===== src/rtl/sobel_pkg.sv =====
// Shared types and constants for the Sobel frame sequencer: FSM state encoding,
// default frame geometry and the fill/output sizes derived from it.
package sobel_pkg;

  typedef enum logic [1:0] {
    IDLE  = 2'd0,
    FETCH = 2'd1,
    DRAIN = 2'd2,
    DONE  = 2'd3
  } state_t;

  localparam int DEF_WIDTH  = 482;
  localparam int DEF_HEIGHT = 482;

  // Shifts needed before the line buffer holds a full 3x3 window.
  function automatic int fill_len(input int width);
    return 2 * width + 2;
  endfunction

  function automatic int out_pixels(input int width, input int height);
    return (width - 2) * (height - 2);
  endfunction

  localparam int FILL_LEN   = fill_len(DEF_WIDTH);
  localparam int OUT_PIXELS = out_pixels(DEF_WIDTH, DEF_HEIGHT);

endpackage


===== src/rtl/sobel_win_tracker.sv =====
// Qualifies each line-buffer shift as a legal interior window; one cycle from shift to flag.
// No backpressure: every shift_en is evaluated, clear restarts the fill and column tracking.
module sobel_win_tracker
  import sobel_pkg::*;
#(
  parameter int WIDTH  = DEF_WIDTH,
  parameter int ADDR_W = 18
) (
  input  logic clk,
  input  logic rst,
  input  logic clear,
  input  logic shift_en,
  output logic win
);

  localparam logic [ADDR_W-1:0] FILL       = ADDR_W'(fill_len(WIDTH));
  localparam logic [ADDR_W-1:0] COL_MAX    = ADDR_W'(WIDTH - 1);
  localparam logic [ADDR_W-1:0] COL_LEGAL  = ADDR_W'(WIDTH - 3);
  localparam logic [ADDR_W-1:0] ONE        = ADDR_W'(1);

  logic [ADDR_W-1:0] fill_cnt;
  logic [ADDR_W-1:0] col;
  logic              filled;

  assign filled = (fill_cnt == FILL);

  // col tracks (t mod WIDTH) for the window whose newest pixel is shifting now.
  always_ff @(posedge clk or posedge rst) begin
    if (rst) begin
      fill_cnt <= '0;
      col      <= '0;
      win      <= 1'b0;
    end else if (clear) begin
      fill_cnt <= '0;
      col      <= '0;
      win      <= 1'b0;
    end else begin
      win <= shift_en && filled && (col <= COL_LEGAL);
      if (shift_en) begin
        if (!filled) begin
          fill_cnt <= fill_cnt + ONE;
        end else begin
          col <= (col == COL_MAX) ? '0 : col + ONE;
        end
      end
    end
  end

endmodule


===== src/rtl/sobel_frame_ctrl.sv =====
// Streams a WIDTH x HEIGHT frame into the stencil line buffer and addresses the edge-map RAM.
// Read at n, shift at n+1, window at n+2; hold gates new reads in the same cycle.
module sobel_frame_ctrl
  import sobel_pkg::*;
#(
  parameter int WIDTH  = DEF_WIDTH,
  parameter int HEIGHT = DEF_HEIGHT,
  parameter int ADDR_W = 18
) (
  input  logic              clk,
  input  logic              rst,
  input  logic              start,
  input  logic              hold,
  output logic              busy,
  output logic              done,
  output logic              rd_en,
  output logic [ADDR_W-1:0] rd_addr,
  output logic              lb_clear,
  output logic              shift_en,
  output logic              win_valid,
  output logic [ADDR_W-1:0] wr_addr
);

  localparam logic [ADDR_W-1:0] LAST_ADDR = ADDR_W'(WIDTH * HEIGHT - 1);
  localparam logic [ADDR_W-1:0] ONE       = ADDR_W'(1);

  state_t state;
  logic   rd_act;

  // hold must kill the read in the cycle it is raised, so it bypasses the register.
  assign rd_en = rd_act && !hold;

  always_ff @(posedge clk or posedge rst) begin
    if (rst) begin
      state    <= IDLE;
      busy     <= 1'b0;
      done     <= 1'b0;
      rd_act   <= 1'b0;
      rd_addr  <= '0;
      lb_clear <= 1'b0;
      shift_en <= 1'b0;
      wr_addr  <= '0;
    end else begin
      lb_clear <= 1'b0;
      done     <= 1'b0;
      shift_en <= rd_en;
      if (win_valid) begin
        wr_addr <= wr_addr + ONE;
      end
      case (state)
        IDLE: begin
          if (start) begin
            state    <= FETCH;
            busy     <= 1'b1;
            rd_act   <= 1'b1;
            rd_addr  <= '0;
            wr_addr  <= '0;
            lb_clear <= 1'b1;
          end
        end
        FETCH: begin
          if (rd_en) begin
            if (rd_addr == LAST_ADDR) begin
              state  <= DRAIN;
              rd_act <= 1'b0;
            end else begin
              rd_addr <= rd_addr + ONE;
            end
          end
        end
        DRAIN: begin
          // With no shift in flight, the window now on win_valid is the last one.
          if (!shift_en) begin
            state <= DONE;
            busy  <= 1'b0;
            done  <= 1'b1;
          end
        end
        DONE: begin
          state <= IDLE;
        end
        default: begin
          state <= IDLE;
        end
      endcase
    end
  end

  sobel_win_tracker #(
    .WIDTH  (WIDTH),
    .ADDR_W (ADDR_W)
  ) u_win_tracker (
    .clk      (clk),
    .rst      (rst),
    .clear    (lb_clear),
    .shift_en (shift_en),
    .win      (win_valid)
  );

endmodule

===== config.mk =====
export PLATFORM = asap7
export DESIGN_NAME = sobel_frame_ctrl
export DESIGN_NICKNAME = d
export VERILOG_FILES = /design/src/rtl/sobel_pkg.sv /design/src/rtl/sobel_win_tracker.sv /design/src/rtl/sobel_frame_ctrl.sv
export SDC_FILE = /design/constraint.sdc
export NUM_CORES = 1
export LEC_CHECK = 0
export BUFFER_PORTS_ARGS = -buffer_cell BUFx2_ASAP7_75t_R
export CAP_MARGIN = 15
export CORE_ASPECT_RATIO = 1.25
export CORE_UTILIZATION = 25
export CORNER = TC
export CTS_BUF_LIST = BUFx16f_ASAP7_75t_R
export CTS_CLUSTER_SIZE = 10
export DETAILED_ROUTE_END_ITERATION = 10
export GPL_TIMING_DRIVEN = 0
export PLACE_DENSITY_LB_ADDON = 0.2
export SLEW_MARGIN = 0
export SYNTH_ARGS = -nofsm -noshare
export SYNTH_HDL_FRONTEND = slang
export SYNTH_SLANG_ARGS = --single-unit

===== constraint.sdc =====
# times in ps, capacitances in fF
create_clock -name clk -period 355 [get_ports clk]
set_clock_uncertainty 10 [all_clocks]
set_input_delay 0 -clock clk [delete_from_list [all_inputs] [get_ports clk]]
set_output_delay 0 -clock clk [all_outputs]
set_load 10 [all_outputs]

==> impl_metrics.csv, run 1 <==
group,metric,value,unit
job,cap_violations,0,
sta,hold_viol,0,
route,vias,4492,
placed_design,dp_hpwl,967,um
cts,cts_tree,"done",
power_and_ir_drop,cellLeakagePower,59.8,nW
grt,grt_pass1_wl,2140,um
power_and_ir_drop,sw_frac_of_total,39.0,%
floorplan,rows,65,
route,first_iter_violations,91,
route,totalWireLength,1310,um
sta,timing.setup.tns,0,ps
cts,cts.sinks,80,
setup_path,crit_fanout,7,
setup_path,required,375,ps
synth,yosys.area.top_type,"DFFASRHQNx1",
floorplan,die_w,16.3,um
placed_design,io_buffer_count,45,
sta,fin_crit,337,ps
sta,fmax,2.97,GHz
synth,yosysUniqueCellTypes,32,
layout,area_growth,23.9,%
floorplan,start_util,25.5,%
layout,insertedDiodeCount,0,
grt,grt_usage,5.13,%
route,drc,0,
sta,grt_setup_unrepaired,"no",
route,drt-m2-wl,554,um
synth,synth_top_area_share,47.7,%
setup_path,r2r-start,"u_win_tracker.fill_cnt[7]$_DFFE_PP0P_",
cts,cts_buffer_depth,2,
grt,grt_start_max_net_pins,34,
placed_design,dp.cells,693,
hold_path,min_from,"hold",
power_and_ir_drop,p_int,0.000420,W
cts,insertion_delay,48,ps
power_and_ir_drop,pwr-share-comb,25.9,%
route,routed-wl-m3,643,um
route,ant_nets,0,
layout,finalNetCount,585,
route,firstDrtPassIters,3,
power_and_ir_drop,p_per_area,8740,nW/um2
setup_path,cp-start-kind,"register",
setup_path,cp_slowest_stage_delay,69,ps
setup_path,crit_top_cell,"OR5x1",
cts,path_clk_slew,11,ps
cts,cts_made_buffers,9,
floorplan,ioPinCount,46,
cts,htreeDepth,3,
sta,max_slew_margin,66.3,%
setup_path,crit_type,"reg2reg",
power_and_ir_drop,ir_worst_vdd,3.34,mV
synth,ys_ff_latch,80,
run_status,status,"completed",
floorplan,core_area,249,um2
cts,cts_setup_buffers,0,
layout,fill_cells,1175,
setup_path,crit_arrival,357,ps
cts,root_buffer,"BUFx16f",
synth,syn_area,63.6,um2
route,wl_per_cell,1.82,um
setup_path,crit_path_start,"u_win_tracker.fill_cnt[7]$_DFFE_PP0P_",
hold_path,hp-class,"in2reg",
setup_path,end_kind,"register",
grt,grt_pass1_vias,4267,
synth,yosys_warnings,1,
floorplan,fp.dieArea,323,um2
grt,grt.overflow.total,0,
sta,period_share,94.8,%
sta,slew_viol_final,0,
floorplan,die_h,19.8,um
route,routed_via_density,6.27,
synth,netlist_instances,437,
setup_path,path_cells,"OR5x1 -> OR3x1 -> OR5x1 -> XOR2x2 -> AND2x4",
route,routed-wl-m4,69,um
power_and_ir_drop,seqPwrFrac,29.5,%
setup_path,worst_path_max_delay_cell,"DFFASRHQNx1",
synth,syn_area_per_cell,0.146,um2
placed_design,routabilityCongestion,0.540,
layout,final_cell_count_no_fill,716,
sta,tightest_slew,108,ps
synth,seq_area_frac_synth,47.7,%
layout,final_core_util,31.6,%
synth,synth_area_leaders,"DFFASRHQNx1, AND3x1, XNOR2x2, NAND2x1, INVx1",
layout,drive_gt1_share,27.3,%
layout,final_cell_mix,"DFFASRHQNx1, TIEHIx1, BUFx2, INVx1, AND3x1",
sta,setup_viol,0,
power_and_ir_drop,clkPwrFrac,44.6,%
power_and_ir_drop,netSwitchingPower,0.000269,W
==> synthesized netlist by cell type (all sizes together) <==
cell	number
AND2	24
DFFASRHQN	80
AO21	15
NAND2	31
AOI22	1
AOI21	9
OA21	7
AO32	1
OA211	6
OR2	15
AND5	8
BUF	11
XOR2	3
AND3	42
NAND3	3
NOR2	13
TIEHI	1
OR5	12
OR3	27
NOR3	5
XNOR2	18
OA31	2
INV	56
OAI21	17
AND4	13
OR4	17
==> flip-flops by register name, summed over array words and instances, names as in the netlist <==
signal / flops
busy: 1
done: 1
lb_clear: 1
rd_act: 1
rd_addr: 18
shift_en: 1
state: 2
u_win_tracker.col: 18
u_win_tracker.fill_cnt: 18
u_win_tracker.win: 1
wr_addr: 18
==> repair_timing <==
item	CTS	global route
hold endpoints to repair	23	0
gates resized for setup	0	0
hold buffers	7	0
==> per-stage QoR <==
stage | setup slack (ps) | instance area (um2) | power (W) | hold WS [ps]
detailed placement | 20.8 | 74.8 | 0.000385 | 9.86
global placement | 19.9 | 74.1 | 0.000382 | 9.18
floorplan | 16.5 | 67.1 | 0.000349 | 27.4
global route | 10.0 | 78.8 | 0.000716 | 12.6
finish | 18.4 | 78.8 | 0.000689 | 9.83
CTS | 17.3 | 78.8 | 0.000696 | 6.89
==> cell type report <==
class | instances | area (um2) | share of cell area (%)
plain buffers | 11 | 0.846 | 1.07
clock inverters | 7 | 0.598 | 0.759
clock buffers | 9 | 2.89 | 3.66
flip-flops and latches | 80 | 30.3 | 38.5
multi-input cells | 289 | 29.9 | 38.0
repair buffers | 54 | 4.43 | 5.63
tie cells | 80 | 3.50 | 4.44
well taps | 130 | 3.79 | 4.81
inverters | 56 | 2.49 | 3.16
==> logic make-up (layout without fill, tap and decap cells) <==
logic type,after synthesis,count (layout),share of synthesized area (%)
xor+xnor,21,21,5.32
buf+inv,67,137,5.20
flops,80,80,47.7
simple gates,210,210,31.6
compound gates,58,58,10.2
other cells,1,80,0.0688
==> per-layer routing <==
layer,up-vias,global-route usage (%),share of wire [%]
M5,0,1.93,2.9
M2,2584,11.8,42
M7,-,0,0
M1,1719,-,-
M4,35,1.06,5.3
M3,154,10.2,49
M6,0,0,0
==> critical path, delay by kind of cell (launching register included) <==
kind          cells  cell delay [ps]
flops             1               69
xor+xnor          1               40
simple gates      4              198
==> worst paths after layout <==
check / endpoint / slack, ps / cells past startpoint
max: u_win_tracker.fill_cnt[15]$_DFFE_PP0P_ / 18 / 5
min: shift_en$_DFF_PP0_ / 10 / 5
max reg2reg: u_win_tracker.fill_cnt[15]$_DFFE_PP0P_ / 18 / 5
min reg2reg: busy$_DFFE_PP0P_ / 47 / 1
max in group asynchronous: rd_addr[9]$_DFFE_PP0P_ / 261 / 6
min in group asynchronous: u_win_tracker.col[6]$_DFFE_PP0P_ / 18 / 6
==> power by group through the flow <==
stage                     registers (W)  logic (W)  clock network, W
after floorplan                0.000203   0.000146                 0
after global placement         0.000207   0.000175                 0
after detailed placement       0.000207   0.000178                 0
after CTS                      0.000204   0.000180          0.000312
after global routing           0.000205   0.000188          0.000322
final                          0.000204   0.000178          0.000307
(Power assumes the default switching activity.)
==> run 2, diff against run 1 <==
Settings changed: CELL_PAD_IN_SITES_DETAIL_PLACEMENT from default to 1, CELL_PAD_IN_SITES_GLOBAL_PLACEMENT from default to 2, CORE_MARGIN from default to 0.75.
==> impl_metrics.csv, run 2 (same netlist as run 1, synthesis figures left out) <==
group,metric,value,unit
route,ant_nets,0,
setup_path,crit_top_cell,"OR5x1",
setup_path,path_cells,"OR5x1 -> OR3x1 -> OR5x1 -> XOR2x2 -> AND2x4",
cts,cts_resized,0,
cts,insertion_delay,50,ps
setup_path,cp-start-kind,"register",
floorplan,die_w,15.8,um
cts,cts.sinks,80,
route,wl_per_cell,2.06,um
cts,cts_tree,"done",
placed_design,io_buffer_count,45,
floorplan,die_h,19.3,um
placed_design,routabilityCongestion,0.530,
sta,setup_viol,0,
power_and_ir_drop,cellLeakagePower,59.1,nW
layout,fill_cells,1391,
setup_path,crit_fanout,7,
route,drc,0,
run_status,status,"completed",
cts,cts_setup_buffers,0,
route,vias,4463,
sta,fin_crit,337,ps
route,routed_via_density,6.26,
sta,hold_ws,2.60,ps
cts,root_buffer,"BUFx16f",
setup_path,required,375,ps
layout,finalNetCount,582,
floorplan,start_util,25.4,%
cts,cts_made_buffers,9,
job,cap_violations,0,
route,firstDrtPassIters,4,
grt,grt.overflow.total,0,
sta,tightest_slew,127,ps
grt,grt_usage,6.13,%
hold_path,hp-class,"in2async",
sta,timing.setup.tns,0,ps
cts,path_clk_slew,12,ps
grt,grt_pass1_wl,2310,um
grt,grt_pass1_vias,4445,
route,totalWireLength,1470,um
setup_path,worst_path_max_delay_cell,"DFFASRHQNx1",
sta,max_slew_margin,60.4,%
sta,grt_setup_unrepaired,"no",
power_and_ir_drop,p_per_area,8720,nW/um2
setup_path,crit_type,"reg2reg",
grt,m4_usage,1.66,%
layout,drive_gt1_share,26.9,%
sta,period_share,94.9,%
setup_path,cp_slowest_stage_delay,69,ps
setup_path,r2r_slack,18,ps
sta,fmax,2.97,GHz
layout,final_cell_count_no_fill,713,
cts,htreeDepth,3,
sta,hold_viol,0,
setup_path,crit_arrival,357,ps
grt,grt_busiest_layer,"M3",
sta,slew_viol_final,0,
grt,m2_usage,12.8,%
floorplan,core_area,250,um2
route,first_iter_violations,85,
grt,grt_start_max_net_pins,44,
layout,insertedDiodeCount,0,
grt,m3_usage,13.3,%
placed_design,dp_hpwl,1110,um
placed_design,dp.cells,692,
power_and_ir_drop,ir_worst_vdd,2.69,mV
floorplan,fp.dieArea,305,um2
cts,cts_buffer_depth,2,
floorplan,rows,65,
setup_path,end_kind,"register",
layout,final_cell_mix,"DFFASRHQNx1, TIEHIx1, BUFx2, INVx1, AND3x1",
layout,area_growth,23.2,%
floorplan,ioPinCount,46,
[run 2: cell count changes in the layout (fill, tap and decap cells not counted)]
cell	previous run	this run
BUFx16f	11	9
INVx2	3	4
BUFx2	60	58
INVx6	1	0
INVx4	1	2
BUFx24	0	1
INVx5	2	0
INVx3	2	3
[run 2: critical path, delay by kind of cell (launching register included)]
kind / cells / cell delay (ps)
and+or+nand+nor: 4 / 197
DFF: 1 / 69
xor gates and xnor gates: 1 / 40
[run 2: layer usage]
metal | share of wire (%) | routed length [um]
M2 | 40 | 585
M3 | 53 | 785
M4 | 4.0 | 59
M5 | 2.6 | 38
M6 | 0 | 0
M7 | 0 | 0
[run 2: worst paths after layout]
check,startpoint,endpoint,depth (start not counted)
worst max-delay path,u_win_tracker.fill_cnt[7]$_DFFE_PP0P_,u_win_tracker.fill_cnt[15]$_DFFE_PP0P_,5
worst min-delay path,rst,u_win_tracker.fill_cnt[3]$_DFFE_PP0P_,4
worst max register to register,u_win_tracker.fill_cnt[7]$_DFFE_PP0P_,u_win_tracker.fill_cnt[15]$_DFFE_PP0P_,5
worst min register to register,busy$_DFFE_PP0P_,busy$_DFFE_PP0P_,1
max in group asynchronous,rst,wr_addr[16]$_DFF_PP0_,5
min in group clk,hold,shift_en$_DFF_PP0_,5
[run 2: layout make-up]
| class | count | area, um2 | area share [%] |
|---|---|---|---|
| Multi-Input combinational cell | 289 | 29.9 | 38.2 |
| Clock buffer | 9 | 2.89 | 3.69 |
| Buffer | 11 | 0.846 | 1.08 |
| Inverter | 56 | 2.49 | 3.18 |
| Sequential cell | 80 | 30.3 | 38.7 |
| Timing Repair Buffer | 51 | 4.08 | 5.21 |
| Clock inverter | 7 | 0.496 | 0.633 |
| Tap cell | 130 | 3.79 | 4.84 |
| Tie cell | 80 | 3.50 | 4.47 |
[run 2: timing repair]
action                                 CTS  global route
endpoints found under the hold margin   38             0
setup endpoints to repair                0             0
hold buffers                             5             0
[run 2: per-stage QoR]
stage	utilization [%]	setup WS (ps)	total power, W	instance area, um2
after floorplan	-	16.5	0.000349	67.1
after global placement	29.6	19.7	0.000386	74.1
after detailed placement	29.8	21.1	0.000388	74.6
after CTS	31.3	14.7	0.000692	78.3
after global routing	31.3	6.58	0.000711	78.3
final	31.3	18.0	0.000683	78.3
[run 2: power by group]
group | internal (W) | switching [W] | total [W]
clock | 0.000180 | 0.000119 | 0.000299
sequential | 0.000183 | 0.0000211 | 0.000204
combinational | 0.0000533 | 0.000127 | 0.000180
total | 0.000416 | 0.000267 | 0.000683
==> run 3, diff against run 2 <==
Settings changed: CORE_UTILIZATION 25 to 44, SYNTH_HIERARCHICAL from default to 1, SYNTH_MINIMUM_KEEP_SIZE from default to 0.
Clock period 355 ps to 419 ps, I/O delays scaled along.
==> impl_metrics.csv, run 3 <==
group,metric,value,unit
run_status,status,"finished with violations",
run_status,violations,"hold timing",
sta,max_slew_margin,68.1,%
synth,syn_area_per_cell,0.145,um2
sta,timing.setup.tns,0,ps
synth,synth_top_area_share,46.2,%
sta,fmax,3.01,GHz
sta,grt_setup_unrepaired,"no",
sta,tightest_slew,102,ps
route,ant_nets,0,
cts,cts_resized,0,
cts,cts_made_buffers,9,
synth,synth_area_leaders,"DFFASRHQNx1, XNOR2x2, OR4x1, AND3x1, OR3x1",
power_and_ir_drop,ir_worst_vdd,5.16,mV
route,totalWireLength,1350,um
route,routed-wl-m4,72,um
job,cap_violations,0,
synth,async_flop_share,100,%
layout,fill_cells,1008,
placed_design,placed_area,75.9,um2
route,firstDrtPassIters,3,
layout,drive_gt1_share,29.5,%
cts,htreeDepth,3,
synth,yosys.area.top_type,"DFFASRHQNx1",
route,drc,0,
grt,grt_usage,8.88,%
floorplan,die_w,12.4,um
synth,yosysUniqueCellTypes,35,
sta,fin_crit,332,ps
hold_path,hp-class,"in2async",
synth,synth_most_common_cell,"DFFASRHQNx1",
cts,cts_buffer_depth,2,
synth,synth_flop_cell,"DFFASRHQNx1",
placed_design,routabilityCongestion,0.528,
route,vias,4668,
setup_path,crit_type,"reg2reg",
route,first_iter_violations,63,
setup_path,crit_fanout,8,
layout,finalNetCount,600,
synth,ys_top_cells_by_count,"DFFASRHQNx1, INVx1, AND3x1, OR3x1, OR4x1",
setup_path,required,437,ps
setup_path,end_kind,"register",
floorplan,start_util,44.6,%
route,routed-wl-m3,755,um
route,wl_per_cell,1.92,um
sta,slew_viol_final,0,
floorplan,core_area,147,um2
layout,multiInputGateArea,30.7,um2
cts,cts_tree,"done",
synth,seq_area_frac_synth,46.2,%
layout,seq_area,30.3,um2
floorplan,rows,50,
cts,cts_setup_buffers,0,
cts,insertion_delay,47,ps
setup_path,crit_arrival,350,ps
synth,netlist_instances,453,
grt,grt_pass1_wl,2150,um
layout,final_cell_mix,"DFFASRHQNx1, TIEHIx1, INVx1, BUFx2, AND3x1",
floorplan,fp.dieArea,188,um2
layout,area_growth,21.5,%
grt,grt.overflow.total,0,
synth,yosys_warnings,33,
route,routed_via_density,6.66,
route,drt-m2-wl,489,um
setup_path,cp-start-kind,"register",
power_and_ir_drop,p_per_area,7220,nW/um2
placed_design,io_buffer_count,45,
power_and_ir_drop,cellLeakagePower,62.5,nW
sta,hold_viol,1,
cts,path_clk_slew,12,ps
synth,syn_area,65.6,um2
layout,insertedDiodeCount,0,
grt,grt_start_max_net_pins,32,
synth,ys_ff_latch,80,
grt,grt_pass1_vias,4570,
layout,design_area,79.7,um2
floorplan,ioPinCount,46,
placed_design,dp_hpwl,998,um
cts,cts.sinks,80,
cts,root_buffer,"BUFx16f",
floorplan,die_h,15.2,um
cts,cts_hold_buf,6,
sta,setup_viol,0,
sta,hold_ws,-0.121,ps
sta,period_share,79.2,%
run 3: cell count changes after synthesis, moves of 5 or more:
cell     before  now
AND2x2       23   28
AND3x1       40   34
INVx1        55   63
NAND2x1      31   17
OR3x1        26   32
OR4x1        17   30
run 3: layout make-up:
class	count	area share, %
Inverter	63	3.47
Clock buffer	9	3.62
Tap cell	100	3.66
Clock inverter	7	0.604
Multi-Input combinational cell	290	38.6
Timing Repair Buffer	54	5.50
Sequential cell	80	38.0
Buffer	18	2.14
Tie cell	80	4.39
run 3: cells by family after synthesis:
group                  after synthesis  share of synthesized area, %
AND/OR/NAND/NOR                    206                          30.0
buffers and inverters               81                          6.80
flip-flops                          80                          46.2
AO/OA/AOI/OAI                       55                          9.64
XOR/XNOR                            29                          7.18
other                                2                         0.133
run 3: routing by layer:
| metal | GRT usage (%) | share of wire [%] |
|---|---|---|
| M2 | 18.4 | 36 |
| M3 | 20.5 | 56 |
| M4 | 1.31 | 5.3 |
| M5 | 2.53 | 2.2 |
| M6 | 0 | 0 |
| M7 | 0 | 0 |
run 3: worst max-delay path: stages, from the launching register on:
cell         delay (ps)
DFFASRHQNx1          65
INVx1                30
INVx1                36
OR4x2                61
OR4x1                52
XOR2x2               39
AND2x2               19
run 3: through the flow:
stage	hold slack [ps]	setup WS [ps]	cells	total power (W)	utilization [%]
2_1_floorplan	20.1	58.2	531	0.000299	-
3_3_place_gp	19.7	92.9	676	0.000323	51.1
3_5_place_dp	8.04	90.7	679	0.000326	51.6
4_1_cts	0.191	86.8	701	0.000579	54.1
5_1_grt	0.214	74.9	701	0.000592	54.1
6_report	-0.121	87.0	701	0.000575	54.1
run 3: path summary, 6_finish.rpt:
| path | from | end | slack (ps) | cells after the start |
|---|---|---|---|---|
| max in group asynchronous | rst | u_win_tracker/fill_cnt[8]$_DFFE_PP0P_ | 316 | 5 |
| min in group clk | hold | shift_en$_DFF_PP0_ | 6 | 4 |
| worst min register to register | busy$_DFFE_PP0P_ | busy$_DFFE_PP0P_ | 48 | 1 |
| worst max register to register | shift_en$_DFF_PP0_ | u_win_tracker/col[16]$_DFFE_PP0P_ | 87 | 6 |
| worst max-delay path | shift_en$_DFF_PP0_ | u_win_tracker/col[16]$_DFFE_PP0P_ | 87 | 6 |
| worst min-delay path | rst | wr_addr[0]$_DFF_PP0_ | -0.1 | 5 |
run 3: power breakdown:
part	leakage [nW]	internal [W]	switching [W]
clock network	5.09	0.000153	0.0000981
logic	45.6	0.0000492	0.0000908
registers	11.8	0.000163	0.0000215
